<file path="src/rtl/cobalt_pkg.sv">
// cobalt_pkg: core-wide constants and types shared by the register
// status table, tag allocator, reservation stations and CDB arbiter.
package cobalt_pkg;

  localparam int W_ADDR = 5;
  localparam int W_TAG  = 6;
  localparam int N_REG  = 1 << W_ADDR;

  typedef logic [W_ADDR-1:0] addr_t;
  typedef logic [W_TAG-1:0]  tag_t;
  typedef logic [N_REG-1:0]  onehot_t;
  typedef logic [W_ADDR:0]   cnt_t;

endpackage

</file>
<file path="src/rtl/register_status_table_if.sv">
// register_status_table_if: dispatch/CDB/flush inputs and lookup/wen outputs.
// master = dispatch side, slave = status table; rst_busy_count under RST_BUSY_COUNT_EN.
interface register_status_table_if;
  import cobalt_pkg::*;

  logic    dispatch_rd_en;
  addr_t   dispatch_rdaddr;
  tag_t    dispatch_rdtag;
  addr_t   dispatch_rsaddr;
  addr_t   dispatch_rtaddr;
  logic    cdb_valid;
  tag_t    cdb_tag;
  logic    rst_flush;
  onehot_t rst_wen_onehot;
  logic    rst_rs_pending;
  tag_t    rst_rs_tag;
  logic    rst_rs_fwd;
  logic    rst_rt_pending;
  tag_t    rst_rt_tag;
  logic    rst_rt_fwd;
`ifdef RST_BUSY_COUNT_EN
  cnt_t    rst_busy_count;
`endif

`ifdef RST_BUSY_COUNT_EN
  modport master (
    output dispatch_rd_en, dispatch_rdaddr, dispatch_rdtag,
    output dispatch_rsaddr, dispatch_rtaddr,
    output cdb_valid, cdb_tag, rst_flush,
    input  rst_wen_onehot,
    input  rst_rs_pending, rst_rs_tag, rst_rs_fwd,
    input  rst_rt_pending, rst_rt_tag, rst_rt_fwd,
    input  rst_busy_count
  );
  modport slave (
    input  dispatch_rd_en, dispatch_rdaddr, dispatch_rdtag,
    input  dispatch_rsaddr, dispatch_rtaddr,
    input  cdb_valid, cdb_tag, rst_flush,
    output rst_wen_onehot,
    output rst_rs_pending, rst_rs_tag, rst_rs_fwd,
    output rst_rt_pending, rst_rt_tag, rst_rt_fwd,
    output rst_busy_count
  );
`else
  modport master (
    output dispatch_rd_en, dispatch_rdaddr, dispatch_rdtag,
    output dispatch_rsaddr, dispatch_rtaddr,
    output cdb_valid, cdb_tag, rst_flush,
    input  rst_wen_onehot,
    input  rst_rs_pending, rst_rs_tag, rst_rs_fwd,
    input  rst_rt_pending, rst_rt_tag, rst_rt_fwd
  );
  modport slave (
    input  dispatch_rd_en, dispatch_rdaddr, dispatch_rdtag,
    input  dispatch_rsaddr, dispatch_rtaddr,
    input  cdb_valid, cdb_tag, rst_flush,
    output rst_wen_onehot,
    output rst_rs_pending, rst_rs_tag, rst_rs_fwd,
    output rst_rt_pending, rst_rt_tag, rst_rt_fwd
  );
`endif

endinterface

</file>
<file path="src/rtl/rst_entry.sv">
// rst_entry: one register's pending state (valid + producing tag).
// Ports: clk, reset, set/set_tag (rename), cdb_valid/cdb_tag, flush -> valid, tag, match.
module rst_entry
  import cobalt_pkg::*;
(
  input  logic clk,
  input  logic reset,
  input  logic set,
  input  tag_t set_tag,
  input  logic cdb_valid,
  input  tag_t cdb_tag,
  input  logic flush,
  output logic valid,
  output tag_t tag,
  output logic match
);

  assign match = cdb_valid & valid & (tag == cdb_tag);

  // A rename beats a same-cycle completion: the old value still gets
  // written via match, but the entry now waits on the new tag.
  always_ff @(posedge clk) begin
    if (reset) begin
      valid <= 1'b0;
      tag   <= '0;
    end else if (flush) begin
      valid <= 1'b0;
    end else if (set) begin
      valid <= 1'b1;
      tag   <= set_tag;
    end else if (match) begin
      valid <= 1'b0;
    end
  end

endmodule

</file>
<file path="src/rtl/register_status_table.sv">
// register_status_table: per-register pending tag, CDB match -> regfile wen, rs/rt lookup.
// Ports: clk, reset (sync, active-high), bus (slave). RST_BUSY_COUNT_EN adds rst_busy_count.
module register_status_table
  import cobalt_pkg::*;
(
  input  logic                    clk,
  input  logic                    reset,
  register_status_table_if.slave  bus
);

  onehot_t          valid_v;
  onehot_t          match_v;
  logic [N_REG-1:1] set_v;
  tag_t             tag_v [N_REG];

  // r0 is hardwired: never pending, never written.
  assign valid_v[0] = 1'b0;
  assign match_v[0] = 1'b0;
  assign tag_v[0]   = '0;

  for (genvar i = 1; i < N_REG; i++) begin : g_ent
    assign set_v[i] = bus.dispatch_rd_en & ~bus.rst_flush
                    & (bus.dispatch_rdaddr == addr_t'(i));

    rst_entry u_ent (
      .clk       (clk),
      .reset     (reset),
      .set       (set_v[i]),
      .set_tag   (bus.dispatch_rdtag),
      .cdb_valid (bus.cdb_valid),
      .cdb_tag   (bus.cdb_tag),
      .flush     (bus.rst_flush),
      .valid     (valid_v[i]),
      .tag       (tag_v[i]),
      .match     (match_v[i])
    );
  end

  assign bus.rst_wen_onehot = reset ? '0 : match_v;

  // Lookups see pre-update state; a same-cycle rename of rs/rt is not visible.
  assign bus.rst_rs_tag     = tag_v[bus.dispatch_rsaddr];
  assign bus.rst_rs_fwd     = ~reset & match_v[bus.dispatch_rsaddr];
  assign bus.rst_rs_pending = ~reset & valid_v[bus.dispatch_rsaddr]
                            & ~match_v[bus.dispatch_rsaddr];

  assign bus.rst_rt_tag     = tag_v[bus.dispatch_rtaddr];
  assign bus.rst_rt_fwd     = ~reset & match_v[bus.dispatch_rtaddr];
  assign bus.rst_rt_pending = ~reset & valid_v[bus.dispatch_rtaddr]
                            & ~match_v[bus.dispatch_rtaddr];

`ifdef RST_BUSY_COUNT_EN
  cnt_t cnt_nxt;
  cnt_t cnt_q;

  // Count the entries' next-cycle valid so the register tracks valid_v.
  always_comb begin
    cnt_nxt = '0;
    for (int i = 1; i < N_REG; i++) begin
      if (~bus.rst_flush & (set_v[i] | (valid_v[i] & ~match_v[i])))
        cnt_nxt = cnt_nxt + cnt_t'(1);
    end
  end

  always_ff @(posedge clk) begin
    if (reset) cnt_q <= '0;
    else       cnt_q <= cnt_nxt;
  end

  assign bus.rst_busy_count = cnt_q;
`endif

endmodule

</file>
<file path="src/flat_wrapper.sv">
// flat-port wrapper written by rule: the top's interface ports become plain ports
module register_status_table_flat import cobalt_pkg::*;
  (clk, reset, bus_dispatch_rd_en, bus_dispatch_rdaddr, bus_dispatch_rdtag, bus_dispatch_rsaddr, bus_dispatch_rtaddr, bus_cdb_valid, bus_cdb_tag, bus_rst_flush, bus_rst_wen_onehot, bus_rst_rs_pending, bus_rst_rs_tag, bus_rst_rs_fwd, bus_rst_rt_pending, bus_rst_rt_tag, bus_rst_rt_fwd);
  register_status_table_if bus_i ();
  input  logic clk;
  input  logic reset;
  input wire logic [$bits(bus_i.dispatch_rd_en)-1:0] bus_dispatch_rd_en;
  input wire logic [$bits(bus_i.dispatch_rdaddr)-1:0] bus_dispatch_rdaddr;
  input wire logic [$bits(bus_i.dispatch_rdtag)-1:0] bus_dispatch_rdtag;
  input wire logic [$bits(bus_i.dispatch_rsaddr)-1:0] bus_dispatch_rsaddr;
  input wire logic [$bits(bus_i.dispatch_rtaddr)-1:0] bus_dispatch_rtaddr;
  input wire logic [$bits(bus_i.cdb_valid)-1:0] bus_cdb_valid;
  input wire logic [$bits(bus_i.cdb_tag)-1:0] bus_cdb_tag;
  input wire logic [$bits(bus_i.rst_flush)-1:0] bus_rst_flush;
  output wire logic [$bits(bus_i.rst_wen_onehot)-1:0] bus_rst_wen_onehot;
  output wire logic [$bits(bus_i.rst_rs_pending)-1:0] bus_rst_rs_pending;
  output wire logic [$bits(bus_i.rst_rs_tag)-1:0] bus_rst_rs_tag;
  output wire logic [$bits(bus_i.rst_rs_fwd)-1:0] bus_rst_rs_fwd;
  output wire logic [$bits(bus_i.rst_rt_pending)-1:0] bus_rst_rt_pending;
  output wire logic [$bits(bus_i.rst_rt_tag)-1:0] bus_rst_rt_tag;
  output wire logic [$bits(bus_i.rst_rt_fwd)-1:0] bus_rst_rt_fwd;
  assign bus_i.dispatch_rd_en = bus_dispatch_rd_en;
  assign bus_i.dispatch_rdaddr = bus_dispatch_rdaddr;
  assign bus_i.dispatch_rdtag = bus_dispatch_rdtag;
  assign bus_i.dispatch_rsaddr = bus_dispatch_rsaddr;
  assign bus_i.dispatch_rtaddr = bus_dispatch_rtaddr;
  assign bus_i.cdb_valid = bus_cdb_valid;
  assign bus_i.cdb_tag = bus_cdb_tag;
  assign bus_i.rst_flush = bus_rst_flush;
  assign bus_rst_wen_onehot = bus_i.rst_wen_onehot;
  assign bus_rst_rs_pending = bus_i.rst_rs_pending;
  assign bus_rst_rs_tag = bus_i.rst_rs_tag;
  assign bus_rst_rs_fwd = bus_i.rst_rs_fwd;
  assign bus_rst_rt_pending = bus_i.rst_rt_pending;
  assign bus_rst_rt_tag = bus_i.rst_rt_tag;
  assign bus_rst_rt_fwd = bus_i.rst_rt_fwd;
  register_status_table u_core (.clk(clk), .reset(reset), .bus(bus_i));
endmodule
</file>
<file path="config.mk">
export PLATFORM = ihp-sg13g2
export DESIGN_NAME = register_status_table_flat
export DESIGN_NICKNAME = d
export VERILOG_FILES = /design/src/rtl/cobalt_pkg.sv /design/src/rtl/register_status_table_if.sv /design/src/rtl/rst_entry.sv /design/src/rtl/register_status_table.sv /design/src/flat_wrapper.sv
export SDC_FILE = /design/constraint.sdc
export NUM_CORES = 1
export LEC_CHECK = 0
export ABC_AREA = 1
export BUFFER_PORTS_ARGS = -buffer_cell sg13g2_buf_2
export CAP_MARGIN = 5
export CORE_ASPECT_RATIO = 1.5
export CORE_MARGIN = 20
export CORE_UTILIZATION = 30
export DETAILED_ROUTE_END_ITERATION = 16
export SYNTH_ARGS = -nofsm -noshare
export SYNTH_HDL_FRONTEND = slang
export SYNTH_SLANG_ARGS = --single-unit
</file>
<file path="constraint.sdc">
create_clock -name clk -period 2.05 [get_ports clk]
set_input_delay 0.3075 -clock clk [delete_from_list [all_inputs] [get_ports clk]]
set_output_delay 0.3075 -clock clk [all_outputs]
set_load 0.02 [all_outputs]
</file>
==> results_dict.tcl, run 1 <==
set metrics [dict create \
    ant_nets 0 \
    cpMostUsedCell "nor2_2" \
    clkTransAtPathRegs_ns 0.02 \
    path_delay_family "simple AND/OR/NAND/NOR gates" \
    timing.fmax_mhz 490 \
    gr-total-overflow 0 \
    pre_cts_ws_ns -0.0455 \
    drv_fanout 0 \
    wirelength_mm 110 \
    critPathBufInv 4 \
    synth_xor_area_frac 0.0469 \
    synth_area_leaders "dfrbpq_1, a21oi_1, o21ai_1" \
    crit_path_cell_trace "buf_8 -> buf_16 -> buf_4 -> a22oi_1 -> nand2_1 -> nor2_2 -> nand2_2 -> nor2_2 -> nor2_1 -> nand2_1 -> nand3_1 -> nand3_1 -> nand2_2 -> nor2_2 -> buf_8" \
    crit_type "in -> out" \
    hold_slack_ns 0.305 \
    drive_gt1_frac 0.166 \
    grt_max_degree 9 \
    tap_cells 0 \
    htree_levels 2 \
    routedWlPerCell_um 35.6 \
    irDropWorstVdd_uv 15300 \
    die_w_um 309 \
    final_core_util 0.362 \
    status "finished clean" \
    area_growth_pct 18.6 \
    die_h_um 443 \
    synth.most_common_cell "a21oi_1" \
    ios 80 \
    first_pass_iters 7 \
    skew_ns 0.00758 \
    grt_pass1_wl_mm 153 \
    stdcell_area_um2 38500 \
    synth_comb_area_leader "compound AO/OA/AOI/OAI gates" \
    hold_violations 0 \
    rows 105 \
    drc 0 \
    min_period_over_period 0.996 \
    synth_simple_gate_area_frac 0.211 \
    synth_compound_area_frac 0.267 \
    cp-start-kind "input pin" \
    worstPathRequired_ns 1.74 \
    leakagePower_nw 4410 \
    ys_seq_area_frac 0.327 \
    cts_tree "done" \
    dp_hpwl_mm 90.0 \
    hp-class "reg -> reg" \
    cp_slowest_cell "nand3_1" \
    tns_ns 0 \
    ys_warn_count 1 \
    setup_viol 0 \
    power_density_nw_per_um2 289 \
    portBuffers 78 \
    via_count 20700 \
    synth_area_um2 32500 \
    worstPathArrival_ns 1.73 \
    crit_path_max_fanout 8 \
    antenna_found_initial 0 \
    grtUsageTotal 0.102 \
    fin_crit_ns 2.04 \
    slew-limit-headroom 0.815 \
    rsz0062_at_grt "yes" \
    nNetsFinal 3127 \
    clk_latency_ns 0.27 \
    setup_ws_ns 0.00806 \
    synth_mux_area_frac 0 \
    ys_ff_latch 217 \
    cp-end-kind "primary output" \
    worstMarginPinSlew_ns 0.465 \
    cpPeakStageDelay_ns 0.19 \
    cts.sinks 217 \
    viasPerCell 6.70 \
    synthCells 2573 \
    grt_pass1_vias 18600 \
    synth_flop_cell "dfrbpq_1" \
    initial_core_util 0.305 \
    synth_cell_types 36 \
    dieArea_um2 137000 \
    slew_violations 0 \
    post_dp_cell_area_um2 35800 \
    clockBufferDepth 3 \
    syn_area_per_cell_um2 12.6 \
    cts-buffers-inserted 33 \
    cap_violations 0 \
    diodes 0 \
    first_iter_violations 2256 \
    gp_congestion 0.640 \
    synth_commonest_cells "a21oi_1, o21ai_1, nand2_1" \
    yosys.area.top_type_share 0.327 \
    yosysTopAreaCell "dfrbpq_1" \
    core-area_um2 106000 \
    cts_root_buf "buf_16" \
]
## cells in the final DEF (no fill, tap or decap), drive strengths merged
cell	count
nand3	139
nand2	406
a22oi	23
nor4	6
nand4	17
nor2	207
and2	6
nor2b	8
a221oi	24
a21oi	478
xor2	36
dfrbpq	217
nand2b	5
a21o	18
and3	1
o21ai	383
xnor2	69
tielo	1
tiehi	217
nor3	24
inv	232
nand3b	4
buf	574
## kinds of logic after synthesis
group,Yosys count
AO/OA/AOI/OAI,926
AND/OR/NAND/NOR,823
buffers and inverters,500
flip-flops,217
XOR/XNOR,105
other,2
## registers in the layout, summed over array words and instances, names as in the netlist
signal                    flops
u_core.g_ent.u_ent.tag      186
u_core.g_ent.u_ent.valid     31
## worst reg2reg max path, stage by stage (launching register included)
cell and delay [ns]:
dfrbpq_1 0.22, xnor2_1 0.13, buf_2 0.11, nand3_1 0.11, buf_1 0.10, nor3_1 0.22
nand2b_1 0.13, a21oi_1 0.06
## area by class of cell
| cell class | count | area, um2 |
|---|---|---|
| multi-input combinational | 1854 | 17200 |
| sequential | 217 | 10700 |
| fill | 7123 | 68000 |
| clock buffer | 34 | 1540 |
| inverter | 231 | 1450 |
| tie | 218 | 1580 |
| clock inverter | 1 | 5.44 |
| timing repair buffer | 540 | 6010 |
## where the power goes
| group | switching (mW) | total (mW) | internal, mW |
|---|---|---|---|
| Combinational | 0.959 | 1.51 | 0.547 |
| Sequential | 0.0201 | 5.80 | 5.78 |
| Clock | 1.41 | 3.83 | 2.42 |
## per-stage QoR
step                      cells  total power, mW
final                      3095             11.1
after global routing       3095             11.4
after CTS                  3066             11.0
after detailed placement   3030             7.22
after global placement     3029             7.22
after floorplan            2789             6.70
## per-layer routing
layer	global-route usage	vias to the layer above	routed length [um]	part of all wire
Metal1	-	9553	-	-
Metal2	0.258	9690	50500	0.46
Metal3	0.142	1461	43100	0.39
Metal4	0.0190	45	16000	0.15
Metal5	0.000707	-	434	0.0039
## final timing paths
check,from,to,slack (ns),cells after the start
setup / recovery,bus_cdb_tag[3],bus_rst_rt_fwd,0.008,15
hold / removal,u_core.g_ent[15].u_ent.tag[1],u_core.g_ent[15].u_ent.tag[1],0.31,2
setup reg to reg,u_core.g_ent[25].u_ent.tag[5],u_core.g_ent[25].u_ent.valid,0.86,7
hold reg to reg,u_core.g_ent[15].u_ent.tag[1],u_core.g_ent[15].u_ent.tag[1],0.31,2
## repair_timing
action | CTS | global route
pin swaps | 3 | 60
resized for setup | 9 | 162
setup endpoints to repair | 6 | 15
hold buffers | 0 | 0
gates cloned | 0 | 0
hold endpoints to repair | 0 | 0
setup buffers | 1 | 29
No activity file was read; power rests on OpenSTA's default activity.
==> inputs of run 2 (changes only) <==
Settings changed: CORE_MARGIN 20 to 25.
==> results_dict.tcl, run 2 (synthesis results as in run 1) <==
set metrics [dict create \
    slew-limit-headroom 0.818 \
    nNetsFinal 3131 \
    grt_max_degree 9 \
    ios 80 \
    core-area_um2 107000 \
    first_iter_violations 2425 \
    rsz0062_at_grt "yes" \
    grtUsageTotal 0.0974 \
    gr-total-overflow 0 \
    initial_core_util 0.303 \
    die_w_um 319 \
    ant_nets 0 \
    min_period_over_period 0.995 \
    via_count 20900 \
    dp_hpwl_mm 92.0 \
    power_density_nw_per_um2 288 \
    slew_violations 0 \
    clockBufferDepth 3 \
    cts_root_buf "buf_16" \
    first_pass_iters 5 \
    post_dp_cell_area_um2 36000 \
    clkTransAtPathRegs_ns 0.03 \
    path_delay_family "simple AND/OR/NAND/NOR gates" \
    htree_levels 2 \
    grt_pass1_wl_mm 154 \
    skew_ns 0.00656 \
    top_regs "u_core.g_ent.u_ent.tag x186, u_core.g_ent.u_ent.valid x31" \
    drc 0 \
    final_core_util 0.360 \
    antenna_found_initial 0 \
    cts-buffers-inserted 33 \
    diodes 0 \
    crit_type "in -> out" \
    tap_cells 0 \
    cpMostUsedCell "nand3_1" \
    worstMarginPinSlew_ns 0.457 \
    grt_pass1_vias 18300 \
    nFillCells 7173 \
    crit_path_max_fanout 8 \
    largest_reg_flops 186 \
    fin_crit_ns 2.04 \
    final_common_cell "a21oi_1" \
    worstPathArrival_ns 1.73 \
    crit_path_cell_trace "buf_8 -> buf_16 -> buf_16 -> xnor2_1 -> nand3_1 -> nor4_2 -> nor2_1 -> nand2_1 -> nand3_1 -> buf_4 -> nand3_1 -> buf_1 -> nand2_2 -> nor2_2 -> buf_8" \
    routedWlPerCell_um 36.0 \
    critPathBufInv 6 \
    cp_slowest_cell "nand3_1" \
    viasPerCell 6.73 \
    final_cell_mix "a21oi_1, o21ai_1, nand2_1" \
    p_total_mw 11.1 \
    die_h_um 453 \
    cts_tree "done" \
    cts.sinks 217 \
    worstPathRequired_ns 1.74 \
    drive_gt1_frac 0.168 \
    leakagePower_nw 4450 \
    status "finished clean" \
    gp_congestion 0.595 \
    dieArea_um2 144000 \
    clk_latency_ns 0.27 \
    portBuffers 78 \
    drv_fanout 0 \
    cap_violations 0 \
    cpPeakStageDelay_ns 0.16 \
    wirelength_mm 112 \
    regMostFlops "u_core.g_ent.u_ent.tag" \
    area_growth_pct 19.1 \
    irDropWorstVdd_uv 12100 \
    stdcell_area_um2 38700 \
    hp-class "reg -> reg" \
    timing.fmax_mhz 490 \
    hold_violations 0 \
    cp-start-kind "input pin" \
    rows 106 \
    cp-end-kind "primary output" \
    setup_viol 0 \
]
==> run 2: cell count changes in the layout (fill, tap and decap cells not counted), sizes merged <==
| cell | change |
|---|---|
| buf | +4 |
==> run 2: final timing paths <==
check | depth (start not counted) | to | slack [ns] | startpoint
worst max-delay path | 15 | bus_rst_rs_fwd | 0.01 | bus_cdb_tag[5]
worst min-delay path | 2 | u_core.g_ent[26].u_ent.tag[4] | 0.30 | u_core.g_ent[26].u_ent.tag[4]
worst max register to register | 15 | u_core.g_ent[10].u_ent.valid | 0.65 | u_core.g_ent[10].u_ent.valid
worst min register to register | 2 | u_core.g_ent[26].u_ent.tag[4] | 0.30 | u_core.g_ent[26].u_ent.tag[4]
==> run 2: power by group <==
group	total [mW]	switching (mW)	internal [mW]
combinational	1.52	0.963	0.557
clock	3.81	1.39	2.41
sequential	5.80	0.0204	5.78
==> run 2: area by class of cell <==
class | instances | area [um2] | area share
multi-input cells | 1854 | 17200 | 0.445
flip-flops and latches | 217 | 10700 | 0.276
repair buffers | 544 | 6180 | 0.160
tie cells | 218 | 1580 | 0.0409
clock buffers | 34 | 1540 | 0.0399
inverters | 231 | 1470 | 0.0381
clock inverters | 1 | 5.44 | 0.000141
==> run 2: routing by layer <==
layer,part of all wire,global-route usage,routed length (um),vias up
Metal1,-,-,-,9567
Metal2,0.46,0.256,51100,9680
Metal3,0.39,0.134,43600,1571
Metal4,0.15,0.0150,16800,43
Metal5,0.0017,0,195,-
==> run 2: repair_timing <==
item / CTS / global route
hold endpoints to repair: 0 / 0
pin swaps: 12 / 63
hold buffers: 0 / 0
cloned: 0 / 0
gates resized for setup: 25 / 158
setup endpoints to repair: 5 / 16
setup buffers: 3 / 29
==> run 2: worst reg2reg max path: stages, from the launching register on <==
cell and delay, ns:
dfrbpq_1 0.23, nand2_1 0.08, a21oi_1 0.09, nand2_2 0.08, nor2_2 0.08, nand2_2 0.06
buf_1 0.07, buf_1 0.07, buf_1 0.07, buf_1 0.07, buf_1 0.07, buf_1 0.06
buf_1 0.07, buf_1 0.09, nand2_1 0.04, a21oi_1 0.05
==> run 2: per-stage QoR <==
stage	TNS, ns	hold slack, ns	setup WS, ns	std cells
2_1_floorplan	0	0.279	0.515	2789
3_3_place_gp	-0.246	0.295	-0.0674	3031
3_5_place_dp	-0.256	0.298	-0.106	3032
4_1_cts	0	0.296	0.00162	3070
5_1_grt	-0.342	0.292	-0.121	3099
6_report	0	0.300	0.00970	3099
==> inputs of run 3 (changes only) <==
Settings changed: CORE_UTILIZATION 30 to 55, PLACE_DENSITY set to 0.73, TNS_END_PERCENT set to 20.
==> results_dict.tcl, run 3 (synthesis results as in run 1) <==
set metrics [dict create \
    switching_power_mw 2.30 \
    cp-end-kind "primary output" \
    crit_type "in -> out" \
    grt_pass1_vias 18800 \
    timing.fmax_mhz 484 \
    seqCellArea_um2 10700 \
    wirelength_mm 104 \
    cts-buffers-inserted 33 \
    cts_root_buf "buf_16" \
    pre_cts_ws_ns -0.0558 \
    multi_input_area_um2 17100 \
    stdcell_area_um2 37500 \
    cap_violations 0 \
    grtUsageTotal 0.154 \
    min_period_over_period 1.01 \
    setup_ws_ns -0.0176 \
    internal-power_mw 8.68 \
    gr-total-overflow 0 \
    first_iter_violations 2421 \
    p_comb_frac 0.131 \
    nFillCells 3196 \
    die_w_um 248 \
    worstPathRequired_ns 1.74 \
    clockPowerShare 0.341 \
    worstPathArrival_ns 1.76 \
    initial_core_util 0.557 \
    power_density_nw_per_um2 293 \
    violations "setup timing" \
    die_h_um 348 \
    slew-limit-headroom 0.849 \
    hold_violations 0 \
    portBuffers 78 \
    slew_violations 0 \
    hold_slack_ns 0.316 \
    status "complete, but fails checks" \
    rows 78 \
    switching_share 0.209 \
    fin_crit_ns 2.07 \
    ios 80 \
    clk_latency_ns 0.26 \
    via_count 21000 \
    final_common_cell "a21oi_1" \
    crit_path_max_fanout 6 \
    clkTransAtPathRegs_ns 0.02 \
    nNetsFinal 3073 \
    gp_congestion 0.664 \
    clockBufferDepth 3 \
    routedWlPerCell_um 34.1 \
    grt_pass1_wl_mm 149 \
    top_regs "u_core.g_ent.u_ent.tag x186, u_core.g_ent.u_ent.valid x31" \
    ant_nets 0 \
    drc 0 \
    post_dp_cell_area_um2 35300 \
    tap_cells 0 \
    diodes 0 \
    core-area_um2 58300 \
    drive_gt1_frac 0.140 \
    skew_ns 0.00570 \
    drv_fanout 0 \
    grt_max_degree 9 \
    hp-class "reg -> reg" \
    dieArea_um2 86300 \
    final_cell_mix "a21oi_1, o21ai_1, nand2_1" \
    irDropWorstVdd_uv 18200 \
    antenna_found_initial 0 \
    worstMarginPinSlew_ns 0.377 \
    regMostFlops "u_core.g_ent.u_ent.tag" \
    htree_levels 2 \
    cts.sinks 217 \
    p_seq_frac 0.528 \
    first_pass_iters 5 \
    largest_reg_flops 186 \
    setup_viol 1 \
    cts_tree "done" \
    cp-start-kind "input pin" \
    cts_hold_buf 0 \
    rsz0062_at_grt "yes" \
    viasPerCell 6.90 \
    area_growth_pct 15.5 \
    leakagePower_nw 1490 \
    dp_hpwl_mm 84.5 \
]
==> run 3: final timing paths <==
kind	start	end	slack, ns	depth (start not counted)
max	bus_dispatch_rsaddr[0]	bus_rst_rs_tag[0]	-0.02	11
min	u_core.g_ent[19].u_ent.valid	u_core.g_ent[19].u_ent.valid	0.32	2
max reg2reg	u_core.g_ent[17].u_ent.valid	u_core.g_ent[17].u_ent.valid	0.94	7
min reg2reg	u_core.g_ent[19].u_ent.valid	u_core.g_ent[19].u_ent.valid	0.32	2
==> run 3: metal layers <==
layer   vias up  wire, um  part of all wire  global-route usage
Metal1     9466         -                 -                   -
Metal3     1865     40500              0.39               0.215
Metal2     9581     44600              0.43               0.377
Metal4       83     18100              0.17              0.0434
Metal5        -       637            0.0061            0.000361
==> run 3: critical path, stage by stage <==
cell and delay, ns:
buf_4 0.12, inv_4 0.06, nor2_1 0.10, buf_8 0.11, buf_1 0.19, nand3_1 0.12, nor2b_1 0.12, o21ai_1 0.09
a22oi_1 0.09, o21ai_1 0.26, buf_2 0.19
==> run 3: repair_timing <==
item | CTS | global route
gates resized for setup | 5 | 81
setup endpoints to repair | 8 | 16
pin swaps | 5 | 42
cloned | 0 | 0
setup buffers | 0 | 18
==> run 3: cell type report <==
type,instances,area share
clock buffers,34,0.0411
clock inverters,1,0.000145
inverters,231,0.0371
multi-input cells,1854,0.456
flip-flops and latches,217,0.284
tie cells,218,0.0422
repair buffers,486,0.139
==> run 3: metrics by stage <==
step / utilization / TNS, ns / power [mW] / instances
final: 0.643 / -0.0176 / 11.0 / 3041
after global routing: 0.643 / -0.447 / 11.2 / 3041
after global placement: 0.606 / -0.184 / 7.15 / 2988
after floorplan: - / 0 / 6.70 / 2789
after CTS: 0.633 / -0.0380 / 10.9 / 3023
after detailed placement: 0.606 / -0.186 / 7.17 / 2988
==> run 3: power groups by stage <==
stage                     combinational [mW]  sequential (mW)  clock, mW
after floorplan                        0.876             5.83          0
after global routing                    1.53             5.79       3.89
after detailed placement                1.33             5.84          0
after CTS                               1.34             5.79       3.74
after global placement                  1.31             5.84          0
final                                   1.44             5.79       3.75
